The PDK used here is IHP SG13G2 with a modified .lib file: the timing, capacitance and power values were changed, while the .lef, .gds and wire RC files are unchanged. All results below are for the modified .lib, and differ from what the original PDK gives.

[config.mk]
export PLATFORM = ihp-sg13g2
export DESIGN_NAME = pcs_rx_ecb_rd_ctrl
export DESIGN_NICKNAME = d
export VERILOG_FILES = /design/src/rtl/pcs_ecb_pkg.sv /design/src/rtl/pcs_gray2bin5.sv /design/src/rtl/pcs_rx_ecb_rd_ctrl.sv
export SDC_FILE = /design/constraint.sdc
export NUM_CORES = 1
export LEC_CHECK = 0
export BUFFER_PORTS_ARGS = -buffer_cell sg13g2_buf_2
export CORE_ASPECT_RATIO = 1.1
export CORE_MARGIN = 20
export CORE_UTILIZATION = 45
export DETAILED_ROUTE_END_ITERATION = 16
export LIB_FILES = /design/modified/sg13g2_stdcell_typ_1p20V_25C.lib
export PLACE_DENSITY = 0.71
export SYNTH_ARGS = -nofsm -noshare
export SYNTH_HDL_FRONTEND = slang
export SYNTH_SLANG_ARGS = --single-unit
export TNS_END_PERCENT = 1
[constraint.sdc]
create_clock -name clk -period 2.2 [get_ports clk]
set_clock_uncertainty 0.2 [all_clocks]
set_input_delay 0 -clock clk [delete_from_list [all_inputs] [get_ports clk]]
set_output_delay 0 -clock clk [all_outputs]
set_load 0.01 [all_outputs]
[src/rtl/pcs_ecb_pkg.sv]
// Shared types and helpers for the RX elastic-buffer read controller.
package pcs_ecb_pkg;

    localparam int              ADDR_W  = 5;
    localparam logic [ADDR_W-1:0] PTR_MAX = 5'd31;

    typedef enum logic [1:0] {
        FILL  = 2'd0,
        RUN   = 2'd1,
        FLUSH = 2'd2
    } ecb_state_t;

    function automatic logic [ADDR_W-1:0] bin2gray5(input logic [ADDR_W-1:0] b);
        return b ^ (b >> 1);
    endfunction

endpackage

[src/rtl/pcs_gray2bin5.sv]
// Combinational 5-bit gray-to-binary decoder.
module pcs_gray2bin5
    import pcs_ecb_pkg::*;
(
    input  logic [4:0] gray,
    output logic [4:0] bin
);

    // Each binary bit is the XOR of all gray bits at or above it.
    assign bin[4] = gray[4];
    assign bin[3] = ^gray[4:3];
    assign bin[2] = ^gray[4:2];
    assign bin[1] = ^gray[4:1];
    assign bin[0] = ^gray[4:0];

endmodule

[src/rtl/pcs_rx_ecb_rd_ctrl.sv]
// Read-side controller of the 32-entry RX clock-compensation buffer:
// occupancy tracking, one read/delete/insert action per cycle, gray read pointer.
module pcs_rx_ecb_rd_ctrl
    import pcs_ecb_pkg::*;
#(
    parameter int LOW_WM  = 8,
    parameter int HIGH_WM = 24,
    parameter int TARGET  = 16,
    parameter int CC_GAP  = 4
) (
    input  logic       clk,
    input  logic       reset_n,
    input  logic [4:0] wr_ptr_gray,
    input  logic       head_is_idle,
    output logic [4:0] rd_addr,
    output logic       rd_en,
    output logic       rd_drop,
    output logic       ins_idle,
    output logic [4:0] rd_ptr_gray,
    output logic [4:0] occupancy,
    output logic       underflow,
    output logic       overflow,
    output logic [1:0] state
);

    localparam int GAP_W = (CC_GAP > 0) ? $clog2(CC_GAP + 1) : 1;
    localparam logic [ADDR_W-1:0] LOW_C    = ADDR_W'(LOW_WM);
    localparam logic [ADDR_W-1:0] HIGH_C   = ADDR_W'(HIGH_WM);
    localparam logic [ADDR_W-1:0] TARGET_C = ADDR_W'(TARGET);
    localparam logic [GAP_W-1:0]  GAP_C    = GAP_W'(CC_GAP);

    logic [ADDR_W-1:0] wr_bin_dec;
    logic [ADDR_W-1:0] wr_bin_d, wr_bin_q;
    logic [ADDR_W-1:0] rd_addr_d, rd_addr_q;
    logic [ADDR_W-1:0] rd_ptr_gray_q;
    logic [GAP_W-1:0]  gap_cnt_d, gap_cnt_q;
    ecb_state_t        state_d, state_q;
    logic              cc_ok;

    pcs_gray2bin5 u_wr_g2b (
        .gray (wr_ptr_gray),
        .bin  (wr_bin_dec)
    );

    always_comb begin
        wr_bin_d  = wr_bin_dec;
        occupancy = wr_bin_q - rd_addr_q;
        state_d   = state_q;
        rd_addr_d = rd_addr_q;
        gap_cnt_d = (gap_cnt_q != '0) ? gap_cnt_q - 1'b1 : '0;
        rd_en     = 1'b0;
        rd_drop   = 1'b0;
        ins_idle  = 1'b0;
        underflow = 1'b0;
        overflow  = 1'b0;
        cc_ok     = (gap_cnt_q == '0) && head_is_idle;

        case (state_q)
            FILL: begin
                if (occupancy == PTR_MAX) begin
                    overflow = 1'b1;
                    state_d  = FLUSH;
                end else if (occupancy >= TARGET_C) begin
                    state_d = RUN;
                end
            end
            RUN: begin
                // Empty/full checks take priority over any clock-compensation action.
                if (occupancy == '0) begin
                    underflow = 1'b1;
                    state_d   = FILL;
                end else if (occupancy == PTR_MAX) begin
                    overflow = 1'b1;
                    state_d  = FLUSH;
                end else if (cc_ok && (occupancy > HIGH_C)) begin
                    rd_drop   = 1'b1;
                    rd_addr_d = rd_addr_q + 1'b1;
                    gap_cnt_d = GAP_C;
                end else if (cc_ok && (occupancy < LOW_C)) begin
                    ins_idle  = 1'b1;
                    gap_cnt_d = GAP_C;
                end else begin
                    rd_en     = 1'b1;
                    rd_addr_d = rd_addr_q + 1'b1;
                end
            end
            FLUSH: begin
                rd_addr_d = wr_bin_q;
                state_d   = FILL;
            end
            default: state_d = FILL;
        endcase
    end

    always_ff @(posedge clk) begin
        if (reset_n) begin
            wr_bin_q      <= '0;
            rd_addr_q     <= '0;
            rd_ptr_gray_q <= '0;
            gap_cnt_q     <= '0;
            state_q       <= FILL;
        end else begin
            wr_bin_q      <= wr_bin_d;
            rd_addr_q     <= rd_addr_d;
            rd_ptr_gray_q <= bin2gray5(rd_addr_d);
            gap_cnt_q     <= gap_cnt_d;
            state_q       <= state_d;
        end
    end

    assign rd_addr     = rd_addr_q;
    assign rd_ptr_gray = rd_ptr_gray_q;
    assign state       = state_q;

endmodule
[ihp-sg13g2_excerpts/config.mk]
# Excerpt of ihp-sg13g2/config.mk
# The design's config.mk overrides what is set with ?=.
export DONT_USE_CELLS += \
sg13g2_lgcp_1 \
sg13g2_sighold \
sg13g2_slgcp_1 \
sg13g2_dfrbp_2
export MIN_ROUTING_LAYER    ?= Metal2
export MAX_ROUTING_LAYER    ?= Metal5
[ihp-sg13g2_excerpts/tech.lef]
# Excerpt of ihp-sg13g2/lef/sg13g2_tech.lef
LAYER Metal1
  TYPE ROUTING ;
  DIRECTION HORIZONTAL ;
  PITCH 0.42 ;
  WIDTH 0.16 ;
END Metal1
LAYER Metal2
  TYPE ROUTING ;
  DIRECTION VERTICAL ;
  PITCH 0.48 ;
  WIDTH 0.20 ;
END Metal2
LAYER Metal3
  TYPE ROUTING ;
  DIRECTION HORIZONTAL ;
  PITCH 0.42 ;
  WIDTH 0.20 ;
END Metal3
LAYER Metal4
  TYPE ROUTING ;
  DIRECTION VERTICAL ;
  PITCH 0.48 ;
  WIDTH 0.20 ;
END Metal4
LAYER Metal5
  TYPE ROUTING ;
  DIRECTION HORIZONTAL ;
  PITCH 0.42 ;
  WIDTH 0.20 ;
END Metal5
# Excerpt of ihp-sg13g2/lef/sg13g2_stdcell.lef
SITE CoreSite
  CLASS CORE ;
  SIZE 0.48 BY 3.78 ;
END CoreSite
[ihp-sg13g2_excerpts/setRC.tcl]
# Excerpt of ihp-sg13g2/setRC.tcl
# kohm/um and pF/um, for estimates until the routed wires are extracted.
set_layer_rc -layer Metal2 -resistance 2.53519E-03 -capacitance 1.69121E-04
set_layer_rc -layer Metal3 -resistance 1.54329E-03 -capacitance 1.82832E-04
set_layer_rc -layer Metal4 -resistance 6.31424E-04 -capacitance 1.66454E-04
set_layer_rc -layer Metal5 -resistance 6.84051E-04 -capacitance 8.57431E-05
set_wire_rc -signal -resistance 2.07259E-03 -capacitance 1.73072E-04
set_wire_rc -clock -resistance 2.48603E-03 -capacitance 1.44812E-04
[ihp-sg13g2_excerpts/modified/cells.lib]
/* Modified .lib (not the original IHP SG13G2 values) */
/* An excerpt, not the whole library; the values are the modified ones that the flow read. Cells:
   for some kinds of gate, the type with the most total area after synthesis (run 1). Some cells of
   the worst setup path after synthesis (run 1) are included. Some of that path's arcs have their
   delay table, with only the index points near the path's slews and loads. Of an arc's conditions,
   only those that set its delay on the path are kept. The other tables are samples, cut to their
   first index points. Everything else is left out. */
/* /design/modified/sg13g2_stdcell_typ_1p20V_25C.lib (modified) */
library (sg13g2_stdcell_typ_1p20V_25C) {
  delay_model : table_lookup;
  capacitive_load_unit (1,pf);
  leakage_power_unit : "1pW";
  time_unit : "1ns";
  voltage_unit : "1V";
  input_threshold_pct_fall : 50;
  input_threshold_pct_rise : 50;
  nom_voltage : 1.2;
  output_threshold_pct_fall : 50;
  output_threshold_pct_rise : 50;
  slew_lower_threshold_pct_fall : 20;
  slew_lower_threshold_pct_rise : 20;
  slew_upper_threshold_pct_fall : 80;
  slew_upper_threshold_pct_rise : 80;
  power_lut_template (POWER_7x7ds1) {
    variable_1 : input_transition_time;
    variable_2 : total_output_net_capacitance;
  }
  lu_table_template (TIMING_DELAY_7x7ds1) {
    variable_1 : input_net_transition;
    variable_2 : total_output_net_capacitance;
  }
  power_lut_template (passive_POWER_7x1ds1) {
    variable_1 : input_transition_time;
  }
  cell (sg13g2_a21oi_1) {
    area : 9.072;
    cell_leakage_power : 199.19;
    pin (Y) {
      direction : "output";
      function : "!((A1*A2)+B1)";
      max_capacitance : 0.3;
    }
    pin (A1) {
      direction : "input";
      capacitance : 0.00301392;
    }
    pin (A2) {
      direction : "input";
      capacitance : 0.00304949;
    }
    pin (B1) {
      direction : "input";
      capacitance : 0.00287829;
    }
  }
  cell (sg13g2_a21oi_2) {
    area : 14.5152;
    pin (Y) {
      direction : "output";
      function : "!((A1*A2)+B1)";
      max_capacitance : 0.6;
      timing () {
        related_pin : "A2";
        timing_sense : negative_unate;
        timing_type : combinational;
        cell_rise (TIMING_DELAY_7x7ds1) {
          index_1 ("0.0186, 0.0966, 0.174");
          index_2 ("0.001, 0.0468");
          values ( \
            "0.0637443, 0.232154", \
            "0.0981857, 0.27357", \
            "0.118169, 0.308364" \
          );
        }
      }
    }
    pin (A1) {
      direction : "input";
      capacitance : 0.00581304;
    }
    pin (A2) {
      direction : "input";
      capacitance : 0.00608028;
    }
    pin (B1) {
      direction : "input";
      capacitance : 0.00564011;
    }
  }
  cell (sg13g2_and2_1) {
    area : 9.072;
    cell_leakage_power : 352.282;
    pin (X) {
      direction : "output";
      function : "(A*B)";
      max_capacitance : 0.3;
      timing () {
        related_pin : "A";
        timing_sense : positive_unate;
        timing_type : combinational;
        cell_rise (TIMING_DELAY_7x7ds1) {
          index_1 ("0.0186, 0.0966, 0.174");
          index_2 ("0.001, 0.0234, 0.039");
          values ( \
            "0.0669605, 0.136433, 0.180573", \
            "0.0994721, 0.169927, 0.213991", \
            "0.120807, 0.192097, 0.236388" \
          );
        }
      }
    }
    pin (A) {
      direction : "input";
      capacitance : 0.00343246;
    }
    pin (B) {
      direction : "input";
      capacitance : 0.00342376;
    }
  }
  cell (sg13g2_buf_8) {
    area : 23.5872;
    cell_leakage_power : 1052.89;
    pin (X) {
      direction : "output";
      function : "A";
      max_capacitance : 2.4;
      timing () {
        related_pin : "A";
        timing_sense : positive_unate;
        timing_type : combinational;
        cell_rise (TIMING_DELAY_7x7ds1) {
          index_1 ("0.0186, 0.0966, 0.174");
          index_2 ("0.001, 0.1872");
          values ( \
            "0.0664858, 0.153166", \
            "0.111477, 0.199557", \
            "0.140748, 0.231165" \
          );
        }
      }
    }
    pin (A) {
      direction : "input";
      capacitance : 0.0077092;
    }
  }
  cell (sg13g2_dfrbpq_1) {
    area : 48.9888;
    cell_leakage_power : 1194.61;
    pin (Q) {
      direction : "output";
      function : "IQ";
      max_capacitance : 0.3;
      timing () {
        related_pin : "CLK";
        timing_sense : non_unate;
        timing_type : rising_edge;
        cell_rise (TIMING_DELAY_7x7ds1) {
          index_1 ("0.0186, 0.0966");
          index_2 ("0.001, 0.0234, 0.039");
          values ( \
            "0.187574, 0.265867, 0.317846", \
            "0.23266, 0.311642, 0.363761" \
          );
        }
      }
    }
    pin (CLK) {
      direction : "input";
      capacitance : 0.00368367;
      internal_power () {
        rise_power (passive_POWER_7x1ds1) {
          index_1 ("0.0186, 0.0966");
          values ( \
            "0.0113782, 0.0109803" \
          );
        }
      }
    }
    pin (D) {
      direction : "input";
      capacitance : 0.00188809;
    }
    pin (RESET_B) {
      direction : "input";
      capacitance : 0.00676526;
    }
    ff (IQ,IQN) {
      clear : "RESET_B'";
      clocked_on : "CLK";
      next_state : "D";
    }
  }
  cell (sg13g2_inv_1) {
    area : 5.4432;
    cell_leakage_power : 84.4243;
    pin (Y) {
      direction : "output";
      function : "!(A)";
      max_capacitance : 0.3;
      timing () {
        related_pin : "A";
        timing_sense : negative_unate;
        timing_type : combinational;
        cell_rise (TIMING_DELAY_7x7ds1) {
          index_1 ("0.0186, 0.0966");
          index_2 ("0.001, 0.0234");
          values ( \
            "0.0178913, 0.0738603", \
            "0.0346551, 0.11082" \
          );
        }
      }
    }
    pin (A) {
      direction : "input";
      capacitance : 0.00344094;
    }
  }
  cell (sg13g2_mux2_1) {
    area : 18.144;
    cell_leakage_power : 470.507;
    pin (X) {
      direction : "output";
      function : "(!S*A0)+(S*A1)";
      max_capacitance : 0.3;
    }
    pin (A0) {
      direction : "input";
      capacitance : 0.00347569;
    }
    pin (A1) {
      direction : "input";
      capacitance : 0.00360576;
    }
    pin (S) {
      direction : "input";
      capacitance : 0.00631289;
    }
  }
  cell (sg13g2_mux2_2) {
    area : 19.9584;
    pin (X) {
      direction : "output";
      function : "(!S*A0)+(S*A1)";
      max_capacitance : 0.6;
      timing () {
        related_pin : "S";
        timing_sense : positive_unate;
        timing_type : combinational;
        when : "(!A0 * A1)";
        cell_fall (TIMING_DELAY_7x7ds1) {
          index_1 ("0.174, 0.3294, 0.6408");
          index_2 ("0.001, 0.0468");
          values ( \
            "0.234927, 0.336254", \
            "0.284048, 0.389619", \
            "0.357401, 0.471292" \
          );
        }
      }
    }
    pin (A0) {
      direction : "input";
      capacitance : 0.0034651;
    }
    pin (A1) {
      direction : "input";
      capacitance : 0.00359409;
    }
    pin (S) {
      direction : "input";
      capacitance : 0.00630273;
    }
  }
  cell (sg13g2_nand2_1) {
    area : 7.2576;
    cell_leakage_power : 102.369;
    pin (Y) {
      direction : "output";
      function : "!(A*B)";
      max_capacitance : 0.3;
    }
    pin (A) {
      direction : "input";
      capacitance : 0.00271277;
    }
    pin (B) {
      direction : "input";
      capacitance : 0.00279943;
    }
  }
  cell (sg13g2_nand4_1) {
    area : 10.8864;
    pin (Y) {
      direction : "output";
      function : "!(A*B*C*D)";
      max_capacitance : 0.3;
      timing () {
        related_pin : "C";
        timing_sense : negative_unate;
        timing_type : combinational;
        cell_fall (TIMING_DELAY_7x7ds1) {
          index_1 ("0.0966, 0.174, 0.3294");
          index_2 ("0.001, 0.0234");
          values ( \
            "0.106937, 0.292844", \
            "0.125218, 0.319433", \
            "0.152222, 0.367191" \
          );
        }
      }
    }
    pin (A) {
      direction : "input";
      capacitance : 0.00269877;
    }
    pin (B) {
      direction : "input";
      capacitance : 0.00282972;
    }
    pin (C) {
      direction : "input";
      capacitance : 0.00284733;
    }
    pin (D) {
      direction : "input";
      capacitance : 0.00281938;
    }
  }
  cell (sg13g2_nor2_1) {
    area : 7.2576;
    cell_leakage_power : 140.97;
    pin (Y) {
      direction : "output";
      function : "!(A+B)";
      max_capacitance : 0.3;
      internal_power () {
        related_pin : "B";
        rise_power (POWER_7x7ds1) {
          index_1 ("0.0186, 0.0966, 0.174");
          index_2 ("0.001, 0.0234");
          values ( \
            "0.00334937, 0.00397583", \
            "0.00322429, 0.00359603", \
            "0.00345534, 0.00356287" \
          );
        }
      }
    }
    pin (A) {
      direction : "input";
      capacitance : 0.00380085;
    }
    pin (B) {
      direction : "input";
      capacitance : 0.00364882;
    }
  }
  cell (sg13g2_nor4_1) {
    area : 10.8864;
    pin (Y) {
      direction : "output";
      function : "!(A+B+C+D)";
      max_capacitance : 0.3;
      timing () {
        related_pin : "B";
        timing_sense : negative_unate;
        timing_type : combinational;
        cell_fall (TIMING_DELAY_7x7ds1) {
          index_1 ("0.174, 0.3294");
          index_2 ("0.001, 0.0234");
          values ( \
            "0.127717, 0.259972", \
            "0.169234, 0.347532" \
          );
        }
      }
    }
    pin (A) {
      direction : "input";
      capacitance : 0.00373344;
    }
    pin (B) {
      direction : "input";
      capacitance : 0.00375375;
    }
    pin (C) {
      direction : "input";
      capacitance : 0.00371541;
    }
    pin (D) {
      direction : "input";
      capacitance : 0.00354074;
    }
  }
  cell (sg13g2_o21ai_1) {
    area : 9.072;
    cell_leakage_power : 187.427;
    pin (Y) {
      direction : "output";
      function : "!((A1+A2)*B1)";
      max_capacitance : 0.3;
      timing () {
        related_pin : "A1";
        timing_sense : negative_unate;
        timing_type : combinational;
        cell_rise (TIMING_DELAY_7x7ds1) {
          index_1 ("0.0186, 0.0966, 0.174");
          index_2 ("0.001, 0.0234, 0.039");
          values ( \
            "0.0588205, 0.196792, 0.291266", \
            "0.0839065, 0.225308, 0.320031", \
            "0.100218, 0.249713, 0.344783" \
          );
        }
      }
    }
    pin (A1) {
      direction : "input";
      capacitance : 0.00438302;
    }
    pin (A2) {
      direction : "input";
      capacitance : 0.00434278;
    }
    pin (B1) {
      direction : "input";
      capacitance : 0.00417252;
    }
  }
  cell (sg13g2_or4_1) {
    area : 14.5152;
    cell_leakage_power : 242.013;
    pin (X) {
      direction : "output";
      function : "(A+B+C+D)";
      max_capacitance : 0.3;
      timing () {
        related_pin : "A";
        timing_sense : positive_unate;
        timing_type : combinational;
        cell_rise (TIMING_DELAY_7x7ds1) {
          index_1 ("0.0186, 0.0966");
          index_2 ("0.001, 0.0234, 0.039");
          values ( \
            "0.0614705, 0.124844, 0.165052", \
            "0.100673, 0.163907, 0.204129" \
          );
        }
      }
    }
    pin (A) {
      direction : "input";
      capacitance : 0.00315718;
    }
    pin (B) {
      direction : "input";
      capacitance : 0.00304652;
    }
    pin (C) {
      direction : "input";
      capacitance : 0.00300656;
    }
    pin (D) {
      direction : "input";
      capacitance : 0.00290639;
    }
  }
  cell (sg13g2_tiehi) {
    area : 7.2576;
    cell_leakage_power : 118.455;
    pin (L_HI) {
      direction : "output";
      function : "1";
    }
  }
  cell (sg13g2_xnor2_1) {
    area : 14.5152;
    cell_leakage_power : 251.249;
    pin (Y) {
      direction : "output";
      function : "!(A^B)";
      max_capacitance : 0.3;
      timing () {
        related_pin : "A";
        timing_sense : non_unate;
        timing_type : combinational;
        cell_rise (TIMING_DELAY_7x7ds1) {
          index_1 ("0.0186, 0.0966");
          index_2 ("0.001, 0.0234");
          values ( \
            "0.0456927, 0.156589", \
            "0.0688278, 0.18361" \
          );
        }
      }
      internal_power () {
        related_pin : "B";
        rise_power (POWER_7x7ds1) {
          index_1 ("0.0186, 0.0966");
          index_2 ("0.001, 0.0234");
          values ( \
            "0.0108183, 0.0107734", \
            "0.0103598, 0.0105742" \
          );
        }
      }
    }
    pin (A) {
      direction : "input";
      capacitance : 0.00579044;
    }
    pin (B) {
      direction : "input";
      capacitance : 0.00524096;
    }
  }
}
Results with the modified .lib:
### Yosys cells after proc, flatten, opt, wreduce, memory -nomap -nowiden

Cells that the tools add are included.
W data, S select, Z words.

| cells by class | value |
|---|---|
| add/subtract/negate cells | 3 |
| order comparisons | 3 |
| eq/ne operators | 5 |
| muxes and demuxes | 35 |
| bitwise gates (word level) | 1 |
| reduce and logical (&&, ||, !) cells | 12 |

Operators with widths:

| operator | count |
|---|---|
| $mux W5 | 4 |
| $mux W1 | 18 |
| $mux W3 | 6 |
| $pmux W5 S2 | 1 |
| $mux W2 | 4 |
| $ne A3 B3 Y1 const B | 2 |
| $add A5 B1 Y5 const B | 1 |
| $eq A5 B5 Y1 const B | 1 |
| $ge A5 B5 Y1 const B | 1 |
| $gt A5 B5 Y1 const B | 1 |
| $logic_not A5 Y1 | 1 |
| $lt A5 B4 Y1 const B | 1 |
| $reduce_xor A5 Y1 | 1 |
| $sub A5 B5 Y5 | 1 |
| $xor A5 B4 Y5 | 1 |
| $pmux W2 S2 | 1 |
| $reduce_xor A4 Y1 | 1 |
| $logic_and A1 B1 Y1 | 3 |
| $logic_not A3 Y1 | 1 |
| $reduce_bool A3 Y1 | 1 |
| $reduce_xor A3 Y1 | 1 |
| $sub A3 B1 Y3 const B | 1 |
| $eq A2 B1 Y1 const B | 1 |
| $eq A2 B2 Y1 const B | 1 |
| 4 further kinds | 4 |

| storage, ports and cells | value |
|---|---|
| register bits | 20 |
| output and inout bits | 22 |
| word-level logic and storage cells | 64 |

### Depth between registers and ports, before layout

Gate-level depths: netlist (run 1).

| logic depth | value |
|---|---|
| depth in word-level cells | 9 |
| mapped depth | 8 |
| mapped depth without buffers | 7 |

### By module

A second synthesis (run 1) with hierarchy kept.

| unflattened totals | value |
|---|---|
| cells, all modules | 217 |
| area, all modules | 2,975.4 um^2 |

Modules (own cells, without submodules):

| module | instances | cells each | area an instance (um^2) | sequential area each (um^2) |
|---|---|---|---|---|
| pcs_rx_ecb_rd_ctrl | 1 | 210 | 2,890.2 | 930.8 |
| pcs_gray2bin5 | 1 | 7 | 85.3 | 0.0 |

### Worst setup path before layout (run 1)

No wires, ideal clock.

| path | value |
|---|---|
| kind | reg2reg |
| start | register rd_addr_q[0], in the netlist rd_addr[0] |
| end | register rd_ptr_gray_q[1], in the netlist rd_ptr_gray[1] |
| data arrival time | 1.750 ns |
| slack | 0.092 ns |
| cell stages (with the launch flop) | 9 |
| path buffers | 1 |
| cells stage by stage | dfrbpq_1 buf_8 nand2b_2 a221oi_1 nor4_1 nor3_2 nand4_1 mux2_2 a21oi_2 |

| on the way | value |
|---|---|
| cells in the longest elaborated chain, start to end | 9 |

Ends and longest elaborated chain:

| element | line | RTL |
|---|---|---|
| start, declared | pcs_rx_ecb_rd_ctrl.sv:34 | `logic [ADDR_W-1:0] rd_addr_d, rd_addr_q;` |
| start signal, assigned | pcs_rx_ecb_rd_ctrl.sv:104 | `rd_addr_q <= rd_addr_d;` |
| $sub A5 B5 Y5 | pcs_rx_ecb_rd_ctrl.sv:47 | `occupancy = wr_bin_q - rd_addr_q;` |
| $lt A5 B4 Y1 | pcs_rx_ecb_rd_ctrl.sv:79 | `end else if (cc_ok && (occupancy < LOW_C)) begin` |
| $logic_and A1 B1 Y1 | pcs_rx_ecb_rd_ctrl.sv:79 |  |
| $mux W5 | pcs_rx_ecb_rd_ctrl.sv:79 |  |
| $mux W5 | pcs_rx_ecb_rd_ctrl.sv:75 | `end else if (cc_ok && (occupancy > HIGH_C)) begin` |
| $mux W5 | pcs_rx_ecb_rd_ctrl.sv:72 | `end else if (occupancy == PTR_MAX) begin` |
| $mux W5 (*) | pcs_rx_ecb_rd_ctrl.sv:69 | `if (occupancy == '0) begin` |
| $pmux W5 S2 (*) | pcs_rx_ecb_rd_ctrl.sv:58 | `case (state_q)` |
| $xor A5 B4 Y5 (*) | pcs_ecb_pkg.sv:14 | `return b ^ (b >> 1);` |
| end signal, assigned | pcs_rx_ecb_rd_ctrl.sv:105 | `rd_ptr_gray_q <= bin2gray5(rd_addr_d);` |
| end, declared | pcs_rx_ecb_rd_ctrl.sv:35 | `logic [ADDR_W-1:0] rd_ptr_gray_q;` |

Mark *: on every way between the ends. The rest lies on a longest branch, timed or not.
A chain may end at the register's enable or synchronous reset.

### Worst setup path in the final report (run 1)

| path | value |
|---|---|
| start | register wr_bin_q[0] |
| end | register rd_addr_q[4], in the netlist rd_addr[4] |

| on the way | value |
|---|---|
| cells in the longest elaborated chain, start to end | 8 |

Ends and longest elaborated chain:

| element | line | RTL |
|---|---|---|
| start, declared | pcs_rx_ecb_rd_ctrl.sv:33 | `logic [ADDR_W-1:0] wr_bin_d, wr_bin_q;` |
| start signal, assigned | pcs_rx_ecb_rd_ctrl.sv:103 | `wr_bin_q <= wr_bin_d;` |
| $sub A5 B5 Y5 (*) | pcs_rx_ecb_rd_ctrl.sv:47 |  |
| $lt A5 B4 Y1 | pcs_rx_ecb_rd_ctrl.sv:79 |  |
| $logic_and A1 B1 Y1 | pcs_rx_ecb_rd_ctrl.sv:79 |  |
| $mux W5 | pcs_rx_ecb_rd_ctrl.sv:79 |  |
| $mux W5 | pcs_rx_ecb_rd_ctrl.sv:75 |  |
| $mux W5 | pcs_rx_ecb_rd_ctrl.sv:72 |  |
| $mux W5 (*) | pcs_rx_ecb_rd_ctrl.sv:69 |  |
| $pmux W5 S2 (*) | pcs_rx_ecb_rd_ctrl.sv:58 |  |

Marked as above.

### The excerpt's cells in the synthesized netlist (run 1)

Instances and area:

| cell | count | area (um^2) |
|---|---|---|
| dfrbpq_1 | 19 | 930.8 |
| nor2_1 | 28 | 203.2 |
| xnor2_1 | 14 | 203.2 |
| mux2_1 | 7 | 127.0 |
| buf_8 | 5 | 117.9 |
| nand2_1 | 16 | 116.1 |
| a21oi_1 | 11 | 99.8 |
| and2_1 | 11 | 99.8 |
| o21ai_1 | 11 | 99.8 |
| nand4_1 | 9 | 98.0 |
| nor4_1 | 5 | 54.4 |
| or4_1 | 3 | 43.5 |
| inv_1 | 7 | 38.1 |
| a21oi_2 | 2 | 29.0 |
| mux2_2 | 1 | 20.0 |
| tiehi | 1 | 7.3 |
| other types (17) | 83 | 890.6 |
| all cells | 233 | 3,178.6 |

### Slew, load and delay along the worst setup path after synthesis (run 1)

No wires, ideal clock.

| launch | value |
|---|---|
| kind | reg2reg |
| launch clock arrival | 0.0000 ns |

Arc by arc:

| cell | timing arc | transitions | input slew (ns) | fanout | output load (pF) | cell delay (ns) |
|---|---|---|---|---|---|---|
| dfrbpq_1 | CLK -> Q | rise -> rise | 0.0000 | 2 | 0.0178 | 0.2356 |
| buf_8 | A -> X | rise -> rise | 0.0981 | 8 | 0.0302 | 0.1259 |
| nand2b_2 | B -> Y | rise -> fall | 0.0380 | 4 | 0.0156 | 0.0681 |
| a221oi_1 | B2 -> Y | fall -> rise | 0.0629 | 3 | 0.0112 | 0.2694 |
| nor4_1 | B -> Y | rise -> fall | 0.2612 | 1 | 0.0072 | 0.1947 |
| nor3_2 | B -> Y | fall -> rise | 0.1316 | 4 | 0.0118 | 0.2268 |
| nand4_1 | C -> Y | rise -> fall | 0.1915 | 4 | 0.0182 | 0.2790 |
| mux2_2 | S -> X | fall -> fall | 0.2453 | 1 | 0.0060 | 0.2687 |
| a21oi_2 | A2 -> Y | fall -> rise | 0.0530 | 1 | 0.0019 | 0.0822 |

| end of the path | value |
|---|---|
| data arrival time | 1.7504 ns |
| required time | 1.8425 ns |
| slack | 0.0921 ns |

Results with the modified .lib:
==> results of run 1 <==
==> cells by family (layout without fill, tap and decap cells) <==
group | after synthesis | after routing | share of synthesized area (%)
AOI/OAI and AO/OA | 42 | 42 | 14.2
xor gates and xnor gates | 19 | 19 | 8.68
buffers and inverters | 24 | 99 | 8.33
DFF | 19 | 19 | 29.3
muxes | 8 | 8 | 4.62
other | 1 | 19 | 0.228
and+or+nand+nor | 120 | 120 | 34.6
==> cell type report <==
class	count	area [µm²]
Tie cell	19	138
Inverter	9	52.6
Clock inverter	1	5.44
Fill cell	363	2610
Multi-Input combinational cell	189	2070
Clock buffer	5	72.6
Sequential cell	19	934
Timing Repair Buffer	84	749
==> cell usage after synthesis <==
master	n
a21oi_2	2
tiehi	1
nand2b_2	1
buf_1	7
nand4_1	9
inv_2	2
xnor2_1	14
or4_1	3
xor2_1	5
o21ai_1	11
nand3_1	8
nor2_1	28
buf_4	3
a221oi_1	4
a21o_1	7
mux2_2	1
nand2b_1	5
a21oi_1	11
mux2_1	7
inv_1	7
and2_1	11
and3_1	3
nor4_1	5
or2_1	1
nand2_1	16
and4_1	3
nor3_1	12
nand3b_1	1
nor3_2	2
a22oi_1	7
dfrbpq_1	19
buf_8	5
nor2b_1	12
==> report_power, final <==
group | total, µW | switching, µW | internal [µW]
Sequential | 528 | 16.3 | 512
Clock | 192 | 86.2 | 106
Combinational | 377 | 177 | 200
==> registers in the layout (all words and copies together), names as in the netlist <==
name / count
gap_cnt_q: 3
rd_addr: 5
rd_ptr_gray: 4
state: 2
wr_bin_q: 5
==> layout by cell type (no fill, tap or decap), types with 2 or more instances in the layout <==
| cell | n |
|---|---|
| buf_1 | 43 |
| buf_2 | 33 |
| nor2_1 | 27 |
| tiehi | 19 |
| dfrbpq_1 | 17 |
| nand2_1 | 16 |
| xnor2_1 | 14 |
| o21ai_1 | 11 |
| a21oi_1 | 11 |
| and2_1 | 11 |
| nand4_1 | 9 |
| inv_1 | 8 |
| nor3_1 | 8 |
| nand3_1 | 8 |
| a22oi_1 | 7 |
| dlygate4sd3_1 | 7 |
| nor2b_2 | 6 |
| nor2b_1 | 6 |
| nor3_2 | 6 |
| a21o_1 | 6 |
| mux2_1 | 6 |
| nand2b_1 | 5 |
| xor2_1 | 5 |
| buf_4 | 5 |
| a221oi_1 | 4 |
| nor4_2 | 3 |
| and3_1 | 3 |
| or4_1 | 3 |
| a21oi_2 | 2 |
| inv_2 | 2 |
| mux2_2 | 2 |
| and4_1 | 2 |
| nor4_1 | 2 |
| dfrbpq_2 | 2 |
==> per-stage QoR <==
step	utilization, %	total power, µW	setup WS (ns)
3_3_place_gp	54.9	862	0.0764
2_1_floorplan	-	786	0.0921
5_1_grt	60.7	1140	-0.0442
3_5_place_dp	54.9	864	0.0192
6_report	60.7	1100	0.0491
4_1_cts	57.9	1070	-0.000148
==> critical path: stages (launching register included) <==
cell and delay (ns):
dfrbpq_2 0.25, nand2b_2 0.15, a221oi_1 0.20, buf_2 0.18, nor4_2 0.10, nor3_2 0.26, nand4_1 0.25, buf_2 0.18
or4_1 0.17, nand3_1 0.05
==> what timing repair did <==
action / CTS / global route
pin swaps: 2 / 8
setup buffers: 0 / 12
endpoints found under the setup margin: 4 / 14
gates resized for setup: 3 / 18
hold endpoints to repair: 10 / 0
hold buffers: 7 / 0
==> metal layers <==
layer	routed length [µm]	vias to the layer above
Metal1	-	1001
Metal2	3790	825
Metal3	2890	49
Metal4	195	0
Metal5	0	-
==> path summary, 6_finish.rpt <==
kind | start | end | slack [ns] | cells after the start
max | wr_bin_q[0] | rd_addr[4] | 0.05 | 9
min | head_is_idle | gap_cnt_q[2] | 0.21 | 5
max reg2reg | wr_bin_q[0] | rd_addr[4] | 0.05 | 9
min reg2reg | gap_cnt_q[2] | gap_cnt_q[1] | 0.21 | 2
==> results.yml, run 1 <==
run_status:
  status: "finished clean"
grt:
  track_usage_pct: 6.00
  antenna_found_initial: 0
  top_usage_layer: "Metal2"
  use_metal3_pct: 9.22
  gr-total-overflow: 0
  globalRoutemetal2Util_pct: 15.6
  grt_pass1_wl_mm: 10.3
  grt_util_metal4_pct: 0
  grt_pass1_vias: 1738
  grt_max_degree: 9
clock_network:
  cts_sinks: 19
  cts_tree: "done"
  clock_path_buffers: 2
  clockRootBuffer: "buf_4"
  cts_made_buffers: 5
  h-tree-depth: 2
  cts.clk_slew.worst_paths_ns: 0.06
  clock_latency_ns: 0.23
setup_path:
  setup.worst_path.end_class: "flop"
  worstSetupPathType: "flop to flop"
  crit_path_start_kind: "flop"
  critPathArrivalTime_ns: 2.03
  required_ns: 2.08
  crit_fanout: 4
synth:
  avgSynthCellArea_um2: 13.6
  yosysSeqAreaShare_pct: 29.3
  synthCells: 233
  synth.largest_area_cell: "dfrbpq_1"
  yosysTopAreaCellShare_pct: 29.3
  yosys_warnings: 1
  ys_types: 33
  ys_ff_latch: 19
  netlist_area_um2: 3180
  ys_top_cells_by_area: "dfrbpq_1 (29%), nor2_1 (6.4%), xnor2_1 (6.4%)"
timing:
  drv_fanout: 0
  tightest_slew_ns: 0.339
  relSlewSlack_pct: 86.5
  whs_ns: 0.208
  fin_crit_ns: 2.15
  fmaxAchievable_mhz: 465
  setup_violations: 0
  fin_setup_tns_ns: 0
  post-route-period-util_pct: 97.8
  finalHoldViolCount: 0
  finalMaxSlewViolations: 0
  grt_setup_unrepaired: "true"
run:
  max-cap-violations: 0
route:
  drtPass1Iterations: 4
  detail_route.wl_per_cell_um: 21.1
  drcViolationCount: 0
  via_per_inst: 5.75
  detail-route-antenna-nets: 0
  drtIter0Drc: 98
  vias: 1875
  drt-total-wl_mm: 6.88
die:
  ios: 30
  dieHeight_um: 128
  core_area_um2: 6630
  rows: 22
  start_util_pct: 48.0
  taps: 0
  die_w_um: 120
  dieArea_um2: 15400
pwr:
  vdd_drop_max_mv: 4.36
  p_per_area_nw_per_um2: 273
  p_leak_uw: 0.357
finish:
  layoutNonFillerInstCount: 326
  drive_gt1_share_pct: 20.2
  areaGrowthSynthToFinish_pct: 26.5
  fin_area_um2: 4020
  diodes: 0
  fin_nets: 335
placement:
  dp_cells: 301
  io_buffers: 29
  dpl.hpwl_mm: 5.37
  place_area_um2: 3640
  place_congestion: 0.490
min_path:
  hp-class: "primary input to flop"
(Power assumes the default switching activity.)
==> run 2, diff against run 1 <==
- ABC_AREA: default -> 1
- PLACE_DENSITY: 0.71 -> 0.74
- REMOVE_ABC_BUFFERS: default -> 1
Results with the modified .lib:
==> run 2 against run 1 <==
Compared with the run above:
- clock power decreased by 26%
- final area decreased by 28%
- worst hold slack got worse by 0.18 ns
- critical path depth increased by 2
- power decreased by 3.8%
- combinational power decreased by 1%
- sequential share of layout area increased by 9.3 points
- largest cell class unchanged
- largest power group unchanged
==> results.yml, run 2 <==
finish:
  fin_area_um2: 2880
  mostFrequentLayoutCells: "inv_1 (49), nand2_1 (35), buf_2 (34)"
  diodes: 0
  fin_nets: 257
  n_fill_cell: 264
  areaGrowthSynthToFinish_pct: 28.9
  layout_commonest_cell: "inv_1"
  drive_gt1_share_pct: 20.2
  layoutNonFillerInstCount: 248
  final_core_util_pct: 63.4
grt:
  grt_pass1_vias: 1134
  grt_pass1_wl_mm: 6.43
  top_usage_layer: "Metal2"
  globalRoutemetal2Util_pct: 13.3
  antenna_found_initial: 0
  gr-total-overflow: 0
  use_metal3_pct: 7.07
  grt_util_metal4_pct: 0
  grt_max_degree: 8
  track_usage_pct: 4.89
clock_network:
  cts_sinks: 19
  cts_tree: "done"
  clock_path_buffers: 2
  h-tree-depth: 2
  cts.clk_slew.worst_paths_ns: 0.08
  cts_made_buffers: 5
  clockRootBuffer: "buf_2"
  clock_latency_ns: 0.24
run_status:
  status: "finished clean"
placement:
  dpl.hpwl_mm: 3.14
  io_buffers: 29
  place_area_um2: 2640
  dp_cells: 228
  place_congestion: 0.495
synth:
  yosysTopAreaCellShare_pct: 41.7
  synth.largest_area_cell: "dfrbpq_1"
  ys_top_cells_by_area: "dfrbpq_1 (42%), nand2_1 (12%), inv_1 (12%)"
  netlist_area_um2: 2230
  synthCells: 178
  ys_ff_latch: 19
  avgSynthCellArea_um2: 12.5
  synth_common_cells: "inv_1 (48), nand2_1 (37), dfrbpq_1 (19)"
  synthMostInstantiatedCell: "inv_1"
  ys_types: 18
  yosysSeqAreaShare_pct: 41.7
  synthFlopType: "dfrbpq_1"
  yosys_warnings: 1
die:
  taps: 0
  core_area_um2: 4540
  rows: 18
  die_w_um: 107
  ios: 30
  dieArea_um2: 12200
  dieHeight_um: 114
  start_util_pct: 49.2
setup_path:
  worstSetupPathType: "primary input to flop"
  rr_endpoint: "rd_ptr_gray[3]"
  required_ns: 2.10
  r2r_start: "rd_addr[1]"
  setup.worst_path.end_class: "flop"
  reg2reg_depth: 17
  cp_slowest_cell: "dlygate4sd3_1"
  crit_path_start_kind: "primary input"
  crit_fanout: 2
  critPathBufInv: 6
  crit_family: "buffers and inverters"
  reg2reg_slack_ns: 0.15
  critPathArrivalTime_ns: 1.97
  crit_top_cell: "dlygate4sd3_1"
  cpPeakStageDelay_ns: 0.47
  path_cells: "dlygate4sd3_1 > buf_2 > xor2_1 > xnor2_1 > xor2_1 > inv_1 > nand2_1 > dlygate4sd3_1 > nand3_1 > dlygate4sd3_1 > inv_1"
pwr:
  vdd_drop_max_mv: 3.06
  p_leak_uw: 0.221
  p_per_area_nw_per_um2: 367
  finalPower_uw: 1060
timing:
  setup_violations: 0
  finalMaxSlewViolations: 0
  fmaxAchievable_mhz: 484
  relSlewSlack_pct: 92.4
  fin_crit_ns: 2.07
  finalHoldViolCount: 0
  tightest_slew_ns: 0.190
  post-route-period-util_pct: 93.9
  whs_ns: 0.0249
  drv_fanout: 0
route:
  drtPass1Iterations: 4
  drtIter0Drc: 37
  vias: 1133
  detail-route-antenna-nets: 0
  detail_route.wl_per_cell_um: 16.1
  via_per_inst: 4.57
  drcViolationCount: 0
  drt-total-wl_mm: 3.99
min_path:
  holdPathEnd: "gap_cnt_q[2]"
  hp-class: "primary input to flop"
  hold_depth: 9
  holdCritStartpoint: "head_is_idle"
run:
  max-cap-violations: 0
## run 2: cell count changes after synthesis, sizes merged, moves of 7 or more
cell,change
a21oi,-13
a22oi,-7
and2,-10
buf,-13
inv,+44
mux2,-8
nand2,+26
nand3,+10
nor2,-28
nor2b,-12
nor3,-14
## run 2: layout make-up
class	count	area, µm²	share of cell area [%]
multi-input cells	103	982	34.1
flip-flops and latches	19	936	32.5
clock inverters	1	5.44	0.189
repair buffers	48	474	16.5
tie cells	19	138	4.79
inverters	53	298	10.3
clock buffers	5	45.4	1.58
## run 2: worst max-delay path by stage
stage	startpoint	to	slack, ns	cells after the start
2_1_floorplan	rd_addr[1]	rd_ptr_gray[3]	0.25	17
3_3_place_gp	rd_addr[1]	rd_ptr_gray[3]	0.11	17
3_5_place_dp	rd_addr[1]	rd_ptr_gray[3]	0.06	17
4_1_cts	rd_addr[1]	rd_ptr_gray[3]	0.02	17
5_1_grt	wr_bin_q[0]	rd_ptr_gray[3]	-0.03	18
6_report	wr_ptr_gray[4]	wr_bin_q[0]	0.13	11
## run 2: metrics by stage
step / setup slack, ns / TNS [ns]
floorplan: 0.247 / 0
global placement: 0.113 / 0
detailed placement: 0.0643 / 0
CTS: 0.0215 / 0
global route: -0.0263 / -0.0263
finish: 0.133 / 0
## run 2: worst register-to-register path: cells and delay by family (launching register included)
family,cells,stage delay [ns]
XOR/XNOR,3,0.33
flip-flops,1,0.29
buffers and inverters,4,0.20
AND/OR/NAND/NOR,10,0.90
## run 2: cells by family (layout without fill, tap and decap cells)
kind of cell,count (synthesis),in the layout,synth area share (%)
buffers and inverters,55,107,14.3
flip-flops,19,19,41.7
XOR/XNOR,13,13,8.46
other,1,19,0.325
AO/OA/AOI/OAI,16,16,6.83
AND/OR/NAND/NOR,74,74,28.4
## run 2: report_power, final
group	switching, µW	total (µW)	internal, µW
Combinational	181	373	192
Clock	83.1	142	58.5
Sequential	13.9	541	527
## run 2: routing by layer
layer / up-vias / wire length, µm
Metal1: 665 / -
Metal2: 457 / 2350
Metal3: 11 / 1580
Metal4: 0 / 54
Metal5: - / 0
## run 2: what timing repair did
action,4_1_cts,5_1_grt
endpoints found under the hold margin,13,0
setup endpoints to repair,0,6
gates resized for setup,0,5
setup buffers,0,6
hold buffers,8,0
==> run 3, diff against run 2 <==
--- a/config.mk
+++ b/config.mk
@@ -11,6 +11,7 @@
 export CORE_MARGIN = 20
-export CORE_UTILIZATION = 45
+export CORE_UTILIZATION = 25
+export CTS_CLUSTER_DIAMETER = 150
 export DETAILED_ROUTE_END_ITERATION = 16
 export LIB_FILES = /design/modified/sg13g2_stdcell_typ_1p20V_25C.lib
-export PLACE_DENSITY = 0.74
+export PLACE_DENSITY = 0.47
 export REMOVE_ABC_BUFFERS = 1
--- a/constraint.sdc
+++ b/constraint.sdc
@@ -4,2 +4,2 @@
 set_output_delay 0 -clock clk [all_outputs]
-set_load 0.01 [all_outputs]
+set_load 0.02 [all_outputs]
Results with the modified .lib:
==> run 3 against run 2 <==
Compared with the run above:
- first-iteration DRC count up 62%
- worst hold slack gained 0.0096 ns
- worst setup slack better by 0.029 ns
- critical path depth increased by 7
- power up 8.8%
==> results.yml, run 3 (synthesis results as in run 2) <==
run_status:
  status: "finished clean"
route:
  detail-route-antenna-nets: 0
  drcViolationCount: 0
  drt-total-wl_mm: 4.46
  wl_metal3_mm: 1.86
  wl_metal4_um: 63
  drtIter0Drc: 60
  vias: 1192
  metal2_length_mm: 2.54
  via_per_inst: 4.71
  drtPass1Iterations: 4
  detail_route.wl_per_cell_um: 17.6
setup_path:
  critPathArrivalTime_ns: 1.93
  crit_path_start_kind: "flop"
  required_ns: 2.10
  reg2reg_depth: 18
  setup.worst_path.end_class: "flop"
  worstSetupPathType: "flop to flop"
  crit_fanout: 4
grt:
  antenna_found_initial: 0
  gr-total-overflow: 0
  grt_max_degree: 8
  grt_pass1_wl_mm: 6.85
  track_usage_pct: 3.49
  grt_pass1_vias: 1175
finish:
  drive_gt1_share_pct: 19.0
  mostFrequentLayoutCells: "inv_1 (49), nand2_1 (36), buf_2 (29)"
  areaGrowthSynthToFinish_pct: 31.5
  layout_commonest_cell: "inv_1"
  final_core_util_pct: 34.6
  diodes: 0
  fin_nets: 262
clock_network:
  cts_made_buffers: 5
  clock_latency_ns: 0.24
  cts_tree: "done"
  h-tree-depth: 2
  clockRootBuffer: "buf_4"
  cts_sinks: 19
  cts.clk_slew.worst_paths_ns: 0.06
  clock_path_buffers: 2
die:
  taps: 0
  dieArea_um2: 18100
  rows: 25
  die_w_um: 130
  start_util_pct: 26.3
  core_area_um2: 8480
  ios: 30
  dieHeight_um: 139
timing:
  drv_fanout: 0
  worst_slack_ns: 0.163
  finalHoldViolCount: 0
  fin_crit_ns: 2.04
  post-route-period-util_pct: 92.6
  finalMaxSlewViolations: 0
  setup_violations: 0
  tightest_slew_ns: 0.213
  fmaxAchievable_mhz: 491
  relSlewSlack_pct: 91.5
pwr:
  vdd_drop_max_mv: 5.62
  p_per_area_nw_per_um2: 391
  p_leak_uw: 0.704
run:
  max-cap-violations: 0
min_path:
  hold_depth: 9
  hp-class: "primary input to flop"
placement:
  place_congestion: 0.495
  io_buffers: 29
  dpl.hpwl_mm: 3.64
  place_ws_ns: 0.129
run 3: path summary, 6_finish.rpt:
path | slack [ns] | endpoint | start
max reg2reg | 0.16 | rd_ptr_gray[3] | wr_bin_q[0]
max | 0.16 | rd_ptr_gray[3] | wr_bin_q[0]
min | 0.03 | gap_cnt_q[2] | head_is_idle
min reg2reg | 0.22 | gap_cnt_q[0] | gap_cnt_q[0]
run 3: power by group:
group,switching [µW],total [µW],internal (µW)
registers,12.6,543,530
clock network,94.4,201,106
logic,209,405,195
run 3: critical path, cell delays in order, from the launching register on:
cell and delay, ns:
dfrbpq_2 0.24, inv_1 0.05, nand2_2 0.07, nand2_2 0.05, nand3_1 0.09, nand3_1 0.06
nand2_1 0.06, xnor2_1 0.14, inv_2 0.06, nand2_2 0.05, nand4_1 0.21, inv_2 0.06
nand4_1 0.16, nand3_1 0.09, nand2_2 0.10, inv_2 0.03, xnor2_1 0.07, nand2_1 0.06
inv_1 0.03
run 3: final cells by class:
cell class / instances / area (µm²)
tie: 19 / 138
multi-input combinational: 103 / 978
inverter: 53 / 298
sequential: 19 / 934
timing repair buffer: 53 / 510
clock buffer: 5 / 72.6
fill: 595 / 5550
clock inverter: 1 / 5.44
run 3: layer usage:
layer | global-route usage (%) | part of all wire [%] | vias up
Metal5 | 0 | 0 | -
Metal3 | 5.07 | 42 | 14
Metal4 | 0 | 1.4 | 0
Metal1 | - | - | 681
Metal2 | 9.53 | 57 | 497
run 3: through the flow:
stage	hold WS, ns	TNS, ns	instance area, µm²	cells	total power [µW]
after floorplan	-0.109	0	2340	194	806
after global placement	-0.0124	0	2660	231	926
after detailed placement	-0.0122	0	2660	231	924
after CTS	0.0226	0	2870	245	1140
after global routing	0.0344	-0.0729	2940	253	1210
final	0.0344	0	2940	253	1150
run 3: timing repair:
| action | 4_1_cts | 5_1_grt |
|---|---|---|
| hold endpoints to repair | 12 | 0 |
| setup endpoints to repair | 0 | 7 |
| hold buffers | 8 | 0 |
| setup buffers | 0 | 8 |
| resized for setup | 0 | 3 |
